[config.mk]
export PLATFORM = ihp-sg13g2
export DESIGN_NAME = reg_alu_seq
export DESIGN_NICKNAME = d
export VERILOG_FILES = /design/src/rtl/reg_alu_pkg.sv /design/src/rtl/reg_alu_seq.sv
export SDC_FILE = /design/constraint.sdc
export NUM_CORES = 1
export LEC_CHECK = 0
export ABC_AREA = 1
export BUFFER_PORTS_ARGS = -buffer_cell sg13g2_buf_2
export CAP_MARGIN = 20
export CORE_MARGIN = 30
export CORE_UTILIZATION = 56
export CTS_BUF_LIST = sg13g2_buf_8
export DETAILED_ROUTE_END_ITERATION = 7
export GPL_TIMING_DRIVEN = 0
export MAX_ROUTING_LAYER = Metal4
export PLACE_DENSITY = 0.81
export SYNTH_ARGS = -nofsm -noshare
export SYNTH_HDL_FRONTEND = slang
export SYNTH_SLANG_ARGS = --single-unit
[constraint.sdc]
create_clock -name clk -period 1.1 [get_ports clk]
set_input_delay 0.055 -clock clk [delete_from_list [all_inputs] [get_ports clk]]
set_output_delay 0.055 -clock clk [all_outputs]
set_load 0.01 [all_outputs]
[src/rtl/reg_alu_pkg.sv]
// reg_alu_pkg: shared definitions for the reg_alu sequencer and datapath.
// Holds the instruction class encodings, instruction field bit positions,
// the sequencer FSM state type, and the data/address width constants.
package reg_alu_pkg;

  localparam int unsigned DataWidth  = 16;
  localparam int unsigned AddrWidth  = 3;
  localparam int unsigned OpWidth    = 2;
  localparam int unsigned CountWidth = 8;

  // Instruction class, instr[15:14]
  typedef enum logic [1:0] {
    ClsNop   = 2'b00,
    ClsLoadi = 2'b01,
    ClsAlu   = 2'b10,
    ClsHalt  = 2'b11
  } instr_cls_e;

  // Field bit positions
  localparam int unsigned ClsMsb  = 15;
  localparam int unsigned ClsLsb  = 14;
  localparam int unsigned OpMsb   = 13;
  localparam int unsigned OpLsb   = 12;
  localparam int unsigned RaMsb   = 11;
  localparam int unsigned RaLsb   = 9;
  localparam int unsigned RbMsb   = 8;
  localparam int unsigned RbLsb   = 6;
  localparam int unsigned RdMsb   = 5;
  localparam int unsigned RdLsb   = 3;
  localparam int unsigned LdRdMsb = 2;
  localparam int unsigned LdRdLsb = 0;

  // Sequencer FSM states
  typedef enum logic [1:0] {
    StIdle   = 2'b00,
    StImm    = 2'b01,
    StIssue  = 2'b10,
    StHalted = 2'b11
  } state_e;

  function automatic instr_cls_e instr_cls(input logic [DataWidth-1:0] w);
    return instr_cls_e'(w[ClsMsb:ClsLsb]);
  endfunction

  function automatic logic [OpWidth-1:0] field_op(input logic [DataWidth-1:0] w);
    return w[OpMsb:OpLsb];
  endfunction

  function automatic logic [AddrWidth-1:0] field_ra(input logic [DataWidth-1:0] w);
    return w[RaMsb:RaLsb];
  endfunction

  function automatic logic [AddrWidth-1:0] field_rb(input logic [DataWidth-1:0] w);
    return w[RbMsb:RbLsb];
  endfunction

  function automatic logic [AddrWidth-1:0] field_rd(input logic [DataWidth-1:0] w);
    return w[RdMsb:RdLsb];
  endfunction

  function automatic logic [AddrWidth-1:0] field_ld_rd(input logic [DataWidth-1:0] w);
    return w[LdRdMsb:LdRdLsb];
  endfunction

endpackage

[src/rtl/reg_alu_seq.sv]
// reg_alu_seq: instruction sequencer driving a reg_alu register file / ALU.
// Accepts 16-bit words over a valid/ready handshake, decodes NOP / LOADI /
// ALU / HALT, and issues one register-file write per LOADI or ALU instruction.
//
// Ports:
//   clk, reset            sole clock, synchronous active-high reset
//   instr_valid/ready     word handshake; instr is the word
//   cout                  carry from the downstream ALU
//   sel, wr, op           write-data select, write strobe, ALU opcode
//   rd_addr_a/b, wr_addr  register-file addresses
//   d_in                  immediate write data
//   carry_flag            last captured ALU carry
//   halted                HALT retired
//   instr_count           retired-instruction counter (wraps)
//
// All outputs are registered. The write strobe and its address/data fields are
// loaded at the edge that ends the ISSUE cycle, so a word accepted at edge N
// produces wr high from edge N+1 to N+2, and a reset during ISSUE cancels it.
module reg_alu_seq
  import reg_alu_pkg::*;
(
  input  logic                  clk,
  input  logic                  reset,
  input  logic                  instr_valid,
  output logic                  instr_ready,
  input  logic [DataWidth-1:0]  instr,
  input  logic                  cout,
  output logic                  sel,
  output logic                  wr,
  output logic [OpWidth-1:0]    op,
  output logic [AddrWidth-1:0]  rd_addr_a,
  output logic [AddrWidth-1:0]  rd_addr_b,
  output logic [AddrWidth-1:0]  wr_addr,
  output logic [DataWidth-1:0]  d_in,
  output logic                  carry_flag,
  output logic                  halted,
  output logic [CountWidth-1:0] instr_count
);

  state_e r_state;
  state_e w_state_next;

  // Pending instruction captured at acceptance, retired at end of ISSUE
  logic                 r_pend_alu;
  logic [OpWidth-1:0]   r_pend_op;
  logic [AddrWidth-1:0] r_pend_ra;
  logic [AddrWidth-1:0] r_pend_rb;
  logic [AddrWidth-1:0] r_pend_rd;
  logic [DataWidth-1:0] r_pend_imm;

  // Output registers
  logic                  r_ready;
  logic                  r_sel;
  logic                  r_wr;
  logic [OpWidth-1:0]    r_op;
  logic [AddrWidth-1:0]  r_rd_addr_a;
  logic [AddrWidth-1:0]  r_rd_addr_b;
  logic [AddrWidth-1:0]  r_wr_addr;
  logic [DataWidth-1:0]  r_d_in;
  logic                  r_carry;
  logic                  r_halted;
  logic [CountWidth-1:0] r_count;

  logic       w_accept;
  instr_cls_e w_cls;
  logic       w_idle_accept;
  logic       w_issue;
  logic       w_count_inc;

  // r_ready mirrors the state (IDLE/IMM), so it doubles as the handshake gate
  assign w_accept      = instr_valid & r_ready;
  assign w_cls         = instr_cls(instr);
  assign w_idle_accept = w_accept & (r_state == StIdle);
  assign w_issue       = (r_state == StIssue);
  assign w_count_inc   = w_issue |
                         (w_idle_accept & ((w_cls == ClsNop) | (w_cls == ClsHalt)));

  // State register
  always_ff @(posedge clk) begin
    if (reset) begin
      r_state <= StIdle;
    end else begin
      r_state <= w_state_next;
    end
  end

  // Next-state logic
  always_comb begin
    w_state_next = r_state;
    unique case (r_state)
      StIdle: begin
        if (w_accept) begin
          unique case (w_cls)
            ClsNop:   w_state_next = StIdle;
            ClsLoadi: w_state_next = StImm;
            ClsAlu:   w_state_next = StIssue;
            ClsHalt:  w_state_next = StHalted;
          endcase
        end
      end
      // The word after LOADI is always data, whatever its class bits say
      StImm:    if (w_accept) w_state_next = StIssue;
      StIssue:  w_state_next = StIdle;
      StHalted: w_state_next = StHalted;
      default:  w_state_next = StIdle;
    endcase
  end

  // Pending-instruction capture
  always_ff @(posedge clk) begin
    if (reset) begin
      r_pend_alu <= 1'b0;
      r_pend_op  <= '0;
      r_pend_ra  <= '0;
      r_pend_rb  <= '0;
      r_pend_rd  <= '0;
      r_pend_imm <= '0;
    end else if (w_accept) begin
      if (r_state == StImm) begin
        r_pend_imm <= instr;
      end else if (w_cls == ClsAlu) begin
        r_pend_alu <= 1'b1;
        r_pend_op  <= field_op(instr);
        r_pend_ra  <= field_ra(instr);
        r_pend_rb  <= field_rb(instr);
        r_pend_rd  <= field_rd(instr);
      end else if (w_cls == ClsLoadi) begin
        r_pend_alu <= 1'b0;
        r_pend_rd  <= field_ld_rd(instr);
      end
    end
  end

  // Registered outputs
  always_ff @(posedge clk) begin
    if (reset) begin
      r_ready     <= 1'b1;
      r_sel       <= 1'b0;
      r_wr        <= 1'b0;
      r_op        <= '0;
      r_rd_addr_a <= '0;
      r_rd_addr_b <= '0;
      r_wr_addr   <= '0;
      r_d_in      <= '0;
      r_carry     <= 1'b0;
      r_halted    <= 1'b0;
      r_count     <= '0;
    end else begin
      r_ready  <= (w_state_next == StIdle) | (w_state_next == StImm);
      r_halted <= (w_state_next == StHalted);
      r_wr     <= w_issue;
      if (w_issue) begin
        r_wr_addr <= r_pend_rd;
        if (r_pend_alu) begin
          r_sel       <= 1'b1;
          r_op        <= r_pend_op;
          r_rd_addr_a <= r_pend_ra;
          r_rd_addr_b <= r_pend_rb;
          r_carry     <= cout;
        end else begin
          r_sel  <= 1'b0;
          r_d_in <= r_pend_imm;
        end
      end
      if (w_count_inc) begin
        r_count <= r_count + 8'd1;
      end
    end
  end

  assign instr_ready = r_ready;
  assign sel         = r_sel;
  assign wr          = r_wr;
  assign op          = r_op;
  assign rd_addr_a   = r_rd_addr_a;
  assign rd_addr_b   = r_rd_addr_b;
  assign wr_addr     = r_wr_addr;
  assign d_in        = r_d_in;
  assign carry_flag  = r_carry;
  assign halted      = r_halted;
  assign instr_count = r_count;

endmodule

[ihp-sg13g2_excerpts/config.mk]
# From ihp-sg13g2/config.mk (excerpt)
# A value set with ?= is a default, which the design's own settings replace.
export DONT_USE_CELLS += \
sg13g2_lgcp_1 \
sg13g2_sighold \
sg13g2_slgcp_1 \
sg13g2_dfrbp_2
export MIN_ROUTING_LAYER    ?= Metal2
export MAX_ROUTING_LAYER    ?= Metal5
[ihp-sg13g2_excerpts/tech.lef]
# From ihp-sg13g2/lef/sg13g2_tech.lef (excerpt)
LAYER Metal2
  TYPE ROUTING ;
  DIRECTION VERTICAL ;
  PITCH 0.48 ;
  WIDTH 0.20 ;
END Metal2
LAYER Metal3
  TYPE ROUTING ;
  DIRECTION HORIZONTAL ;
  PITCH 0.42 ;
  WIDTH 0.20 ;
END Metal3
LAYER Metal4
  TYPE ROUTING ;
  DIRECTION VERTICAL ;
  PITCH 0.48 ;
  WIDTH 0.20 ;
END Metal4
LAYER Metal5
  TYPE ROUTING ;
  DIRECTION HORIZONTAL ;
  PITCH 0.42 ;
  WIDTH 0.20 ;
END Metal5
# From ihp-sg13g2/lef/sg13g2_stdcell.lef (excerpt)
SITE CoreSite
  CLASS CORE ;
  SIZE 0.48 BY 3.78 ;
END CoreSite
[ihp-sg13g2_excerpts/setRC.tcl]
# From ihp-sg13g2/setRC.tcl (excerpt)
# Resistance in kohm and capacitance in pF, per um of wire. Final timing uses extracted values instead.
set_layer_rc -layer Metal2 -resistance 2.53519E-03 -capacitance 1.69121E-04
set_layer_rc -layer Metal3 -resistance 1.54329E-03 -capacitance 1.82832E-04
set_layer_rc -layer Metal4 -resistance 6.31424E-04 -capacitance 1.66454E-04
set_layer_rc -layer Metal5 -resistance 6.84051E-04 -capacitance 8.57431E-05
set_wire_rc -signal -resistance 2.07259E-03 -capacitance 1.73072E-04
set_wire_rc -clock -resistance 2.48603E-03 -capacitance 1.44812E-04
[ihp-sg13g2_excerpts/cells.lib]
/* Parts of the Liberty data used for synthesis and timing (excerpt, values as in the source). It
   holds, for a selection of cell families, the type with the most total area after synthesis of the
   first run. It also covers part of the worst setup path after synthesis of the first run. Delay
   tables are given for some arcs of that path, cut to the rows and columns near its slews and
   loads. Of an arc's conditions, only those that set its delay on the path are kept. The other
   tables are samples, cut to their first index points. Everything else is left out. */
/* ihp-sg13g2/lib/sg13g2_stdcell_typ_1p20V_25C.lib */
library (sg13g2_stdcell_typ_1p20V_25C) {
  delay_model : table_lookup;
  capacitive_load_unit (1,pf);
  leakage_power_unit : "1pW";
  time_unit : "1ns";
  voltage_unit : "1V";
  input_threshold_pct_fall : 50;
  input_threshold_pct_rise : 50;
  nom_temperature : 25;
  nom_voltage : 1.2;
  output_threshold_pct_fall : 50;
  output_threshold_pct_rise : 50;
  slew_lower_threshold_pct_fall : 20;
  slew_lower_threshold_pct_rise : 20;
  slew_upper_threshold_pct_fall : 80;
  slew_upper_threshold_pct_rise : 80;
  operating_conditions (sg13g2_stdcell_typ_1p20V_25C) {
    process : 1;
    temperature : 25;
    voltage : 1.2;
  }
  lu_table_template (TIMING_DELAY_7x7ds1) {
    variable_1 : input_net_transition;
    variable_2 : total_output_net_capacitance;
  }
  power_lut_template (passive_POWER_7x1ds1) {
    variable_1 : input_transition_time;
  }
  cell (sg13g2_a21oi_1) {
    area : 9.072;
    cell_leakage_power : 114.477;
    pin (Y) {
      direction : "output";
      function : "!((A1*A2)+B1)";
      max_capacitance : 0.3;
    }
    pin (A1) {
      direction : "input";
      capacitance : 0.00301392;
    }
    pin (A2) {
      direction : "input";
      capacitance : 0.00304949;
    }
    pin (B1) {
      direction : "input";
      capacitance : 0.00287829;
    }
  }
  cell (sg13g2_buf_4) {
    area : 14.5152;
    pin (X) {
      direction : "output";
      function : "A";
      max_capacitance : 1.2;
      timing () {
        related_pin : "A";
        timing_sense : positive_unate;
        timing_type : combinational;
        cell_fall (TIMING_DELAY_7x7ds1) {
          index_1 ("0.0966, 0.174, 0.3294");
          index_2 ("0.001, 0.0936");
          values ( \
            "0.0998451, 0.165055", \
            "0.124525, 0.191821", \
            "0.159644, 0.231784" \
          );
        }
      }
    }
    pin (A) {
      direction : "input";
      capacitance : 0.00370215;
    }
  }
  cell (sg13g2_dfrbpq_1) {
    area : 48.9888;
    cell_leakage_power : 510.516;
    pin (Q) {
      direction : "output";
      function : "IQ";
      max_capacitance : 0.3;
      timing () {
        related_pin : "CLK";
        timing_sense : non_unate;
        timing_type : rising_edge;
        cell_rise (TIMING_DELAY_7x7ds1) {
          index_1 ("0.0186, 0.0966, 0.174");
          index_2 ("0.001, 0.0234");
          values ( \
            "0.156312, 0.221556", \
            "0.193883, 0.259702", \
            "0.219552, 0.28525" \
          );
        }
      }
    }
    pin (CLK) {
      direction : "input";
      capacitance : 0.00276968;
      internal_power () {
        rise_power (passive_POWER_7x1ds1) {
          index_1 ("0.0186, 0.0966, 0.174");
          values ( \
            "0.0110468, 0.0106605, 0.0106869" \
          );
        }
      }
    }
    pin (D) {
      direction : "input";
      capacitance : 0.00141962;
    }
    pin (RESET_B) {
      direction : "input";
      capacitance : 0.00508666;
    }
    ff (IQ,IQN) {
      clear : "RESET_B'";
      clocked_on : "CLK";
      next_state : "D";
    }
  }
  cell (sg13g2_nand2_2) {
    area : 10.8864;
    pin (Y) {
      direction : "output";
      function : "!(A*B)";
      max_capacitance : 0.6;
      timing () {
        related_pin : "A";
        timing_sense : negative_unate;
        timing_type : combinational;
        cell_fall (TIMING_DELAY_7x7ds1) {
          index_1 ("0.0186, 0.0966, 0.174");
          index_2 ("0.001, 0.0468, 0.078");
          values ( \
            "0.027759, 0.128487, 0.194985", \
            "0.0486642, 0.169885, 0.237191", \
            "0.0604594, 0.205843, 0.277278" \
          );
        }
      }
    }
    pin (A) {
      direction : "input";
      capacitance : 0.00559162;
    }
    pin (B) {
      direction : "input";
      capacitance : 0.00571313;
    }
  }
  cell (sg13g2_o21ai_1) {
    area : 9.072;
    cell_leakage_power : 126.64;
    pin (Y) {
      direction : "output";
      function : "!((A1+A2)*B1)";
      max_capacitance : 0.3;
      timing () {
        related_pin : "B1";
        timing_sense : negative_unate;
        timing_type : combinational;
        when : "(!A1 * A2)";
        cell_fall (TIMING_DELAY_7x7ds1) {
          index_1 ("0.0186, 0.0966");
          index_2 ("0.001, 0.0234");
          values ( \
            "0.0305325, 0.125421", \
            "0.0513187, 0.164905" \
          );
        }
      }
    }
    pin (A1) {
      direction : "input";
      capacitance : 0.00337155;
    }
    pin (A2) {
      direction : "input";
      capacitance : 0.0033406;
    }
    pin (B1) {
      direction : "input";
      capacitance : 0.00320963;
    }
  }
}
The excerpt's cells in the synthesized netlist of the first run:

Instances and area
* dfrbpq_1: number 70, total area 3429.2 um^2
* a21oi_1: number 64, total area 580.6 um^2
* o21ai_1: number 57, total area 517.1 um^2
* nand2_2: number 3, total area 32.7 um^2
* buf_4: number 1, total area 14.5 um^2
* types not in the excerpt (15): number 121, total area 843.6 um^2
* all cells: number 316, total area 5417.7 um^2

Slew, load and delay along the worst setup path after synthesis of the first run:

OpenSTA, ideal clock, no wires.

* path kind: register to register
* launch clock arrival: 0.0000 ns

Arc by arc
* dfrbpq_1: arc CLK->Q, edges rise->rise, input slew 0.0000 ns, output load 0.0160 pF, cell delay 0.1908 ns, arrival at the output 0.1908 ns
* nand2_2: arc B->Y, edges rise->fall, input slew 0.0745 ns, output load 0.0115 pF, cell delay 0.0757 ns, arrival at the output 0.2665 ns
* inv_2: arc A->Y, edges fall->rise, input slew 0.0512 ns, output load 0.0091 pF, cell delay 0.0383 ns, arrival at the output 0.3048 ns
* o21ai_1: arc B1->Y, edges rise->fall, input slew 0.0319 ns, output load 0.0055 pF, cell delay 0.0536 ns, arrival at the output 0.3584 ns
* nor2_2: arc B->Y, edges fall->rise, input slew 0.0546 ns, output load 0.0281 pF, cell delay 0.1290 ns, arrival at the output 0.4873 ns
* nand2_2: arc A->Y, edges rise->fall, input slew 0.1348 ns, output load 0.0256 pF, cell delay 0.1261 ns, arrival at the output 0.6134 ns
* buf_4: arc A->X, edges fall->fall, input slew 0.1029 ns, output load 0.0302 pF, cell delay 0.1225 ns, arrival at the output 0.7359 ns
* o21ai_1: arc A2->Y, edges fall->rise, input slew 0.0400 ns, output load 0.0030 pF, cell delay 0.0805 ns, arrival at the output 0.8163 ns
* a21oi_1: arc B1->Y, edges rise->fall, input slew 0.0690 ns, output load 0.0014 pF, cell delay 0.0376 ns, arrival at the output 0.8540 ns

* arrival time: 0.8540 ns
* data required time: 0.9776 ns
* slack: 0.1236 ns

==> results of run 1 <==
## placed cells by master, fill, tap and decap left out, types with 5 or more instances in the layout
master,n
buf_1,15
nor2_1,7
a21oi_1,64
tiehi,70
buf_2,71
dfrbpq_1,68
nand3_1,5
buf_4,7
inv_1,66
nand2_1,18
buf_8,19
o21ai_1,57
## cell families (layout without fill, tap and decap cells)
group / Yosys count / after routing / share of synthesized area (%)
xor+xnor: 1 / 1 / 0.268
flops: 70 / 70 / 63.3
simple gates: 47 / 47 / 7.20
buf+inv: 74 / 183 / 8.44
compound gates: 123 / 123 / 20.7
other cells: 1 / 70 / 0.134
## where the power goes
| part | total (µW) | switching, µW | internal [µW] |
|---|---|---|---|
| clock network | 1850 | 698 | 1150 |
| logic | 359 | 226 | 134 |
| registers | 3620 | 36.1 | 3580 |
| total | 5830 | 960 | 4870 |
## area by class of cell
| class | count | share of cell area, % |
|---|---|---|
| clock buffers | 17 | 5.56 |
| inverters | 59 | 4.58 |
| tie cells | 70 | 7.05 |
| multi-input cells | 171 | 21.5 |
| flip-flops and latches | 70 | 47.6 |
| plain buffers | 15 | 1.91 |
| repair buffers | 82 | 11.1 |
| clock inverters | 10 | 0.755 |
## state kept, by name, summed over array words and instances, names as in the netlist, 2 cells and up
signal	count
d_in	16
instr_count	8
op	2
r_pend_imm	16
r_pend_op	2
r_pend_ra	3
r_pend_rb	3
r_pend_rd	3
r_state	2
rd_addr_a	3
rd_addr_b	3
wr_addr	3
## cells in the mapped netlist (all sizes together)
library cell	instances
a21oi	64
a22oi	2
buf	15
dfrbpq	70
inv	59
nand2	22
nand2b	2
nand3	5
nand4	1
nor2	11
nor2b	4
nor3	2
o21ai	57
tiehi	1
xnor2	1
## critical path, delay by kind of cell, from the launching register on
kind,cells,cell delay (ns)
AO/OA/AOI/OAI,1,0.04
buffers and inverters,5,0.40
flip-flops,1,0.20
AND/OR/NAND/NOR,3,0.28
## per-layer routing
metal   GRT usage, %  vias to the layer above  wire [µm]
Metal3          8.69                       78       4420
Metal4             0                        0        398
Metal2          17.5                     1162       6610
Metal5             -                        -          0
Metal1             -                     1368          -
## timing repair
action	in CTS	in global routing
setup buffers	3	2
endpoints found under the setup margin	36	49
hold endpoints to repair	3	0
pin swaps	3	3
gates resized for setup	10	25
hold buffers	2	0
## through the flow
stage	std cells	power, µW	worst slack [ns]	TNS [ns]
finish	494	5830	0.0486	0
global placement	444	3950	0.0119	0
CTS	492	5830	-0.00372	-0.00372
detailed placement	460	3970	-0.283	-3.86
global route	494	5990	0.00130	0
floorplan	385	3830	0.124	0
## worst min-delay path by stage
| stage | slack [ns] | endpoint | depth (start not counted) | startpoint |
|---|---|---|---|---|
| detailed placement | 0.23 | carry_flag$_SDFFE_PP0P_ | 3 | cout |
| global route | 0.04 | r_pend_imm[8]$_SDFFE_PP0P_ | 3 | instr[8] |
| floorplan | 0.11 | r_pend_alu$_SDFFE_PP0P_ | 1 | reset |
| finish | 0.05 | r_pend_imm[2]$_SDFFE_PP0P_ | 3 | instr[2] |
| global placement | 0.23 | r_pend_alu$_SDFFE_PP0P_ | 2 | reset |
| CTS | 0.04 | r_pend_imm[8]$_SDFFE_PP0P_ | 3 | instr[8] |
==> summary.txt, run 1 <==
Timing
  – Fmax: 951 MHz
  – Setup Skew: about 0.0038 ns
  – Final Hold Vio Count: 0
  – Max-fanout violation count: 1
  – # setup viols final: 0
  – Period utilisation layout: 95.6%
  – Least-Margin Pin Slew: 0.191 ns
  – Slew margin rel.: between 90% and 100%
  – RSZ-0062 raised after global routing: no
  – Max Slew Vio Count: 0
  – Minimum clock period: about 1.1 ns
  – Hold slack: around 0.045 ns

CTS
  – CTS buffer count: 17
  – Clk slew on worst S/H paths: 0.03 ns
  – CTS Buffer Depth: 2
  – Clock tree sinks: 70
  – CTS tree: done
  – Clock Latency Late Sink: about 0.23 ns
  – CTS root buf: buf_8
  – H-tree Lvls: 4

Die
  – Die Ht: around 160 µm
  – Die area: ~0.025 mm²
  – Die X: 158 µm
  – # IOs: 60
  – Core area: roughly 0.009 mm²
  – Initial Utilization: between 50% and 60%
  – Tap cells: 0
  – Site row count: 25

GRT
  – First-pass GRT wire length: approximately 17 mm
  – Total congestion overflow: 0
  – Vias in the first global route: about 2.6k
  – All-Layer GR Usage: between 8 and 9%
  – Initial antenna violation count: 0
  – Largest net degree at the start of global routing: 17

Logic synthesis
  – Area share of the largest cell type after synthesis: between 60% and 70%
  – #FFs+latches synth: 70
  – Avg Cell Area, Syn: ~17 µm²
  – Yosys Warn Count: 1
  – Top post-synthesis cells by area: dfrbpq_1, a21oi_1, o21ai_1, inv_1, nand2_1
  – Sequential share of the synthesized area: between 60% and 70%
  – Area leader, netlist: dfrbpq_1
  – Unique masters post-synth: 20
  – Post-synthesis cell count: 316
  – Synthesized cell area: about 0.0054 mm²

Power
  – Leakage: 0.176 µW
  – Worst vdd ir: 0.00910 V
  – Pwr dens: 809 mW/mm²

Worst setup path
  – Worst setup path startpoint: r_state[1]$_SDFF_PP0_
  – Setup crit start kind: register
  – R2R cell count: 9
  – CP required: between 1 and 1.5 ns
  – Setup Crit Path Kind: reg -> reg
  – Crit path DAT: 1.15 ns
  – End of the critical path: sel$_SDFFE_PP0P_
  – Worst r2r src: r_state[1]$_SDFF_PP0_
  – CP Capture Type: register
  – Worst R2R Setup Slack: 0.05 ns
  – Worst path max stage delay: 0.20 ns
  – R2R Path End: sel$_SDFFE_PP0P_
  – Worst path cell trace: inv_2 > nor2_2 > inv_4 > nor2_2 > buf_8 > buf_8 > buf_4 > a21oi_1 > nor2_1
  – CP max FO: 8
  – Crit path max-delay cell type: dfrbpq_2

Placed design
  – Post-DP HPWL: 8.85 mm
  – PortBufs: 59
  – Placement-stage cell area: 0.00657 mm²
  – GP Congestion: a little over 0.6

Cells and area
  – Design Area, Final: roughly 0.0072 mm²
  – Layout area overhead: 33.0%
  – Antenna diode count: 0
  – Reg area: 0.00343 mm²
  – Final Core Density: between 70 and 80%
  – Share of cells above drive strength 1: ~23%
  – Area of the multi-input gates: around 0.0015 mm²
  – Nets: about 510
  – Fill cell count: 374

Hold path
  – Hold Path Class: in -> reg

Detailed routing
  – DR pass1 iterations: 4
  – DR iter-0 viols: 165
  – DR vias: 2608
  – WL/cell: 23.1 µm
  – Post-route ant nets: 0
  – Vias per cell: between 5 and 6
  – Drt drc: 0
  – Wire length after detailed routing: approximately 11 mm

Job
  – Max cap viols: 0

Outcome
  – Failing checks: max-fanout violations
  – Outcome: finished, violations left
Power figures use the tool's default switching activity.
==> inputs of run 2 (changes only) <==
Settings changed: ABC_AREA 1 to default, CORE_UTILIZATION 56 to 57, GPL_ROUTABILITY_DRIVEN from default to 0.
==> run 2 against run 1 <==
Net effect:
- synthesized cell count rose by 4.4%
- wire length grew 15%
- clock skew grew 0.0031 ns
- clock power is essentially flat
- global-route usage is 0.86 points higher
- clock-buffer cell count did not move
- register-to-register slack got worse by 0.03 ns
- sequential power decreased by 2%
- via count grew 9.9%
- critical endpoint is now r_pend_imm[3]$_SDFFE_PP0P_
- the run still ends with max-fanout violations unresolved
- final cell count increased by 6.3%
==> summary.txt, run 2 <==
Outcome
  – Outcome: finished, violations left
  – Failing checks: max-fanout violations

Detailed routing
  – DR vias: about 2.9k
  – WL Metal4: 664 µm
  – Metal2 wire length: 7.19 mm
  – DR pass1 iterations: 4
  – WL Metal3: 5.32 mm
  – Drt drc: 0
  – Wire length after detailed routing: 13.2 mm
  – Post-route ant nets: 0
  – Vias per cell: approximately 5.5
  – DR iter-0 viols: around 250
  – WL/cell: around 25 µm

Timing
  – Fin Setup TNS: 0 ns
  – Period utilisation layout: a little over nine tenths
  – Final Hold Vio Count: 0
  – Setup Skew: approximately 0.0069 ns
  – Max Slew Vio Count: 0
  – Fmax: 926 MHz
  – RSZ-0062 raised after global routing: yes
  – Max-fanout violation count: 1
  – Slew margin rel.: 89.9%
  – # setup viols final: 0
  – Minimum clock period: approximately 1.1 ns
  – Least-Margin Pin Slew: around 0.25 ns

Worst setup path
  – Most Frequent Cell on Critical Path: buf_8
  – Worst r2r src: r_state[1]$_SDFF_PP0_
  – Crit path max-delay cell type: dfrbpq_2
  – Worst R2R Setup Slack: around 0.020 ns
  – CP max FO: 7
  – Crit path DAT: 1.17 ns
  – Worst path max stage delay: about 0.20 ns
  – Delay-heaviest family, CP: buffers and inverters
  – Critical path buffers and inverters: 4
  – Worst path cell trace: buf_8 > nand2b_2 > buf_8 > buf_16 > nor2_2 > buf_2 > nand2_1 > a21oi_1
  – CP Capture Type: register
  – Setup Crit Path Kind: reg -> reg
  – Setup crit start kind: register
  – R2R cell count: 8
  – CP required: 1.19 ns
  – R2R Path End: r_pend_imm[3]$_SDFFE_PP0P_

Logic synthesis
  – Synthesized cell area: 0.00579 mm²
  – Count leader, synth: nand2_1
  – Ys flop type: dfrbpq_1
  – Unique masters post-synth: 31
  – Commonest cells in the netlist: nand2_1, dfrbpq_1, a21oi_1
  – Yosys Warn Count: 1
  – #FFs+latches synth: 70
  – Area share of the largest cell type after synthesis: around three fifths
  – Area leader, netlist: dfrbpq_1
  – Avg Cell Area, Syn: around 18 µm²
  – Post-synthesis cell count: 330
  – Top post-synthesis cells by area: dfrbpq_1, nand2_1, a21oi_1, o21ai_1, mux2_1
  – Sequential share of the synthesized area: between 50% and 60%

Job
  – Max cap viols: 0

CTS
  – CTS tree: done
  – H-tree Lvls: 4
  – Clk slew on worst S/H paths: about 0.030 ns
  – CTS Buffer Depth: 2
  – Clock Latency Late Sink: roughly 0.23 ns
  – CTS buffer count: 17
  – Clock tree sinks: 70
  – CTS root buf: buf_8

GRT
  – Total congestion overflow: 0
  – First-pass GRT wire length: about 20 mm
  – Initial antenna violation count: 0
  – Largest net degree at the start of global routing: 17
  – All-Layer GR Usage: 9.58%
  – Vias in the first global route: approximately 3.0k

Cells and area
  – Commonest cells after routing, fill and taps aside: nand2_1, tiehi, buf_2, dfrbpq_1, a21oi_1
  – Antenna diode count: 0
  – Final Core Density: about 80%
  – Layout area overhead: 35.8%
  – Design Area, Final: approximately 0.0079 mm²
  – Nets: 537
  – Most common cell after layout, fill and taps aside: nand2_1
  – Fill cell count: ~390
  – Share of cells above drive strength 1: between 20% and 30%

Die
  – Initial Utilization: between 50% and 60%
  – # IOs: 60
  – Site row count: 26
  – Die area: between 0.02 and 0.03 mm²
  – Tap cells: 0
  – Die X: around 160 µm
  – Core area: roughly 0.01 mm²
  – Die Ht: roughly 160 µm

Power
  – Leakage: between 0.15 and 0.2 µW
  – Pwr dens: around 740 mW/mm²
  – Worst vdd ir: about 0.014 V

Placed design
  – PortBufs: between 50 and 60
  – Placement-stage cell area: about 0.0070 mm²
  – Post-DP HPWL: between 9 and 10 mm

Hold path
  – Hold Path Stages: 3
  – Hold Startpoint: instr[13]
  – Hold Path Class: in -> reg
  – Hold path endpoint: r_pend_imm[13]$_SDFFE_PP0P_
## run 2: layout make-up
class	instances	area (µm²)	area share [%]
clock buffers	17	401	5.10
repair buffers	101	1060	13.5
multi-input cells	234	2200	28.0
tie cells	70	508	6.46
inverters	5	27.2	0.346
flip-flops and latches	70	3430	43.6
plain buffers	18	176	2.24
clock inverters	10	54.4	0.692
## run 2: per-stage QoR
stage / power [µW] / hold slack, ns / cells / worst slack [ns]
global route: 5940 / 0.00740 / 525 / -0.0612
finish: 5790 / 0.0153 / 525 / 0.0198
global placement: 3850 / 0.230 / 457 / -0.0209
floorplan: 3760 / 0.161 / 399 / 0.152
CTS: 5780 / 0.00325 / 517 / 0.0174
detailed placement: 3880 / 0.237 / 477 / -0.512
## run 2: worst min-delay path: stages
cell and delay, ns:
buf_2 0.07, nand2_2 0.03, a21oi_2 0.05
## run 2: worst max path at each step
stage | startpoint | to | cells past startpoint
after floorplan | r_state[1]$_SDFF_PP0_ | r_pend_rd[0]$_SDFFE_PP0P_ | 6
after global placement | r_state[1]$_SDFF_PP0_ | rd_addr_a[1]$_SDFFE_PP0P_ | 5
after detailed placement | r_state[1]$_SDFF_PP0_ | r_pend_imm[15]$_SDFFE_PP0P_ | 10
after CTS | instr_ready$_SDFF_PP1_ | r_pend_imm[13]$_SDFFE_PP0P_ | 7
after global routing | instr_ready$_SDFF_PP1_ | r_pend_imm[12]$_SDFFE_PP0P_ | 7
final | r_state[1]$_SDFF_PP0_ | r_pend_imm[3]$_SDFFE_PP0P_ | 8
## run 2: cell families (layout without fill, tap and decap cells)
logic type      after synthesis  count (layout)  synth area share, %
compound gates               83              83                 13.2
xor+xnor                      2               2                0.501
buf+inv                      25             151                 4.39
flops                        70              70                 59.2
mux                           7               7                 2.19
other cells                   1              70                0.125
simple gates                142             142                 20.4
## run 2: layer usage
layer / part of all wire (%) / global-route usage [%]
Metal3: 40 / 10.2
Metal5: 0 / -
Metal2: 55 / 18.1
Metal4: 5.0 / 0.260
## run 2: timing repair
item | in CTS | in global routing
endpoints found under the setup margin | 56 | 32
setup buffers | 7 | 7
resized for setup | 26 | 19
pin swaps | 3 | 7
hold buffers | 8 | 1
endpoints found under the hold margin | 8 | 1
## run 2: power by group
part | total [µW] | internal, µW | switching, µW
Combinational | 380 | 161 | 220
Sequential | 3540 | 3520 | 26.6
Clock | 1870 | 1150 | 723
Total | 5790 | 4830 | 969
==> inputs of run 3 (changes only) <==
Settings changed: CELL_PAD_IN_SITES_DETAIL_PLACEMENT from default to 1, CELL_PAD_IN_SITES_GLOBAL_PLACEMENT from default to 1, CORE_UTILIZATION 57 to 46, GPL_TIMING_DRIVEN 0 to default, PLACE_DENSITY 0.81 to 0.82, SETUP_SLACK_MARGIN from default to 0.1.
==> run 3 against run 2 <==
Net effect:
- the flow still finishes with violations (max-fanout violations)
- critical path depth down 4
- worst hold slack worse by 0.0025 ns
- final cell count fell by 2.9%
- combinational power down 17%
- via count fell by 7.2%
- flip-flop and latch count did not move
- wire length shrank 4.3%
- die area grew 15%
- sequential share of layout area increased by 2.1 points
- clock power about the same
- largest power group unchanged
==> summary.txt, run 3 (synthesized netlist as in run 2, its figures left out) <==
Cells and area
  – Antenna diode count: 0
  – Nets: around 520
  – Fill cell count: 837
  – Area of the multi-input gates: about 0.0021 mm²
  – Reg area: 0.00343 mm²
  – Share of cells above drive strength 1: approximately 21%
  – Commonest cells after routing, fill and taps aside: nand2_1, tiehi, dfrbpq_1, buf_2, a21oi_1
  – Non-Filler Instances: a little over 500
  – Layout area overhead: 29.6%
  – Most common cell after layout, fill and taps aside: nand2_1

Placed design
  – Dpl ws: between 0.07 and 0.08 ns
  – Dpl cells: 470
  – Post-DP HPWL: 9.46 mm
  – PortBufs: 59

Die
  – Core area: 0.0123 mm²
  – # IOs: 60
  – Die X: between 150 and 200 µm
  – Initial Utilization: 47.2%
  – Die Ht: about 170 µm
  – Site row count: 29
  – Tap cells: 0
  – Die area: 0.0296 mm²

Worst setup path
  – Setup crit start kind: register
  – CP max FO: 5
  – CP Capture Type: register
  – Crit path DAT: 1.08 ns
  – Setup Crit Path Kind: reg -> reg
  – Worst R2R Setup Slack: around 0.13 ns
  – CP required: roughly 1.2 ns
  – Worst setup path startpoint: instr_count[1]$_SDFFE_PP0P_
  – Worst r2r src: instr_count[1]$_SDFFE_PP0P_

Timing
  – Slew margin rel.: 91.6%
  – Period utilisation layout: between 80% and 90%
  – Least-Margin Pin Slew: 0.211 ns
  – Final Hold Vio Count: 0
  – RSZ-0062 raised after global routing: yes
  – Max-fanout violation count: 1
  – Setup Skew: approximately 0.0025 ns
  – Fin Setup TNS: 0 ns
  – Setup ws final: approximately 0.13 ns
  – Max Slew Vio Count: 0
  – Minimum clock period: just under 1 ns
  – Fmax: between 1000 and 1500 MHz
  – # setup viols final: 0

Power
  – Pwr dens: 766 mW/mm²
  – Sequential Power Share: between 60 and 70%
  – Switching share of power: approximately 17%
  – Combinational power share: 5.5%
  – Worst vdd ir: approximately 0.014 V
  – P_sw: about 960 µW
  – P_int: 4780 µW
  – Clock share of power: ~33%
  – Leakage: between 0.2 and 0.3 µW

GRT
  – Total congestion overflow: 0
  – Initial antenna violation count: 0
  – Largest net degree at the start of global routing: 17
  – Vias in the first global route: 2898
  – All-Layer GR Usage: under 10%
  – First-pass GRT wire length: roughly 19 mm

CTS
  – H-tree Lvls: 4
  – Clk slew on worst S/H paths: around 0.03 ns
  – Clock tree sinks: 70
  – CTS root buf: buf_8
  – Clock Latency Late Sink: 0.23 ns
  – CTS buffer count: 17
  – CTS tree: done
  – CTS Buffer Depth: 2

Job
  – Max cap viols: 0

Outcome
  – Outcome: finished, violations left
  – Failing checks: max-fanout violations

Detailed routing
  – Wire length after detailed routing: 12.6 mm
  – DR pass1 iterations: 4
  – DR iter-0 viols: 142
  – WL/cell: about 25 µm
  – DR vias: about 2.7k
  – Vias per cell: about 5.2
  – Drt drc: 0
  – Post-route ant nets: 0

Hold path
  – Hold Startpoint: instr[0]
  – Hold Path Class: in -> reg
-- run 3: cell types whose count changed in the layout (fill, tap and decap cells not counted), moves of 2 or more --
cell,before,now
nand2_2,10,1
buf_2,69,66
a21oi_1,52,60
a21oi_2,9,1
buf_16,2,0
dlygate4sd3_1,9,3
buf_8,20,18
nand2_1,82,91
buf_4,6,3
-- run 3: cell type report --
cell class	count	area share (%)
flip-flops and latches	70	45.7
tie cells	70	6.77
repair buffers	104	12.5
inverters	5	0.363
multi-input cells	234	28.5
clock buffers	17	5.34
clock inverters	10	0.725
-- run 3: worst max-delay path: stages (launching register included) --
cell and delay, ns:
dfrbpq_1 0.22, nand3_1 0.17, buf_2 0.13, nor4_2 0.15, mux2_1 0.19
-- run 3: through the flow --
step / area [µm²] / total power [µW] / util (%) / hold slack [ns]
6_report: 7500 / 5750 / 61.2 / 0.0128
5_1_grt: 7500 / 5920 / 61.2 / 0.00433
4_1_cts: 7370 / 5760 / 60.1 / 0.00314
3_5_place_dp: 6840 / 3850 / 55.8 / 0.237
3_3_place_gp: 6840 / 3840 / 55.8 / 0.229
2_1_floorplan: 6290 / 3760 / - / 0.161
-- run 3: repair_timing --
action | in CTS | in global routing
hold buffers | 2 | 1
hold endpoints to repair | 2 | 1
setup endpoints to repair | 17 | 49
gates resized for setup | 3 | 15
setup buffers | 4 | 6
pin swaps | 0 | 4
-- run 3: worst paths after layout --
kind / cells past startpoint / endpoint
worst max-delay path: 4 / instr_count[5]$_SDFFE_PP0P_
worst min-delay path: 3 / r_pend_imm[0]$_SDFFE_PP0P_
worst max register to register: 4 / instr_count[5]$_SDFFE_PP0P_
worst min register to register: 2 / d_in[13]$_SDFFE_PP0P_
-- run 3: power by group through the flow --
stage                     logic (µW)  registers, µW  clock network [µW]
after CTS                        292           3540                1920
after global routing             352           3550                2020
after global placement           270           3570                   0
final                            317           3540                1880
after detailed placement         279           3570                   0
after floorplan                  192           3570                   0
-- run 3: metal layers --
| metal | global-route usage, % | vias up | wire [µm] |
|---|---|---|---|
| Metal3 | 8.26 | 28 | 4880 |
| Metal5 | - | - | 0 |
| Metal1 | - | 1444 | - |
| Metal4 | 0.200 | 0 | 215 |
| Metal2 | 16.0 | 1189 | 7510 |
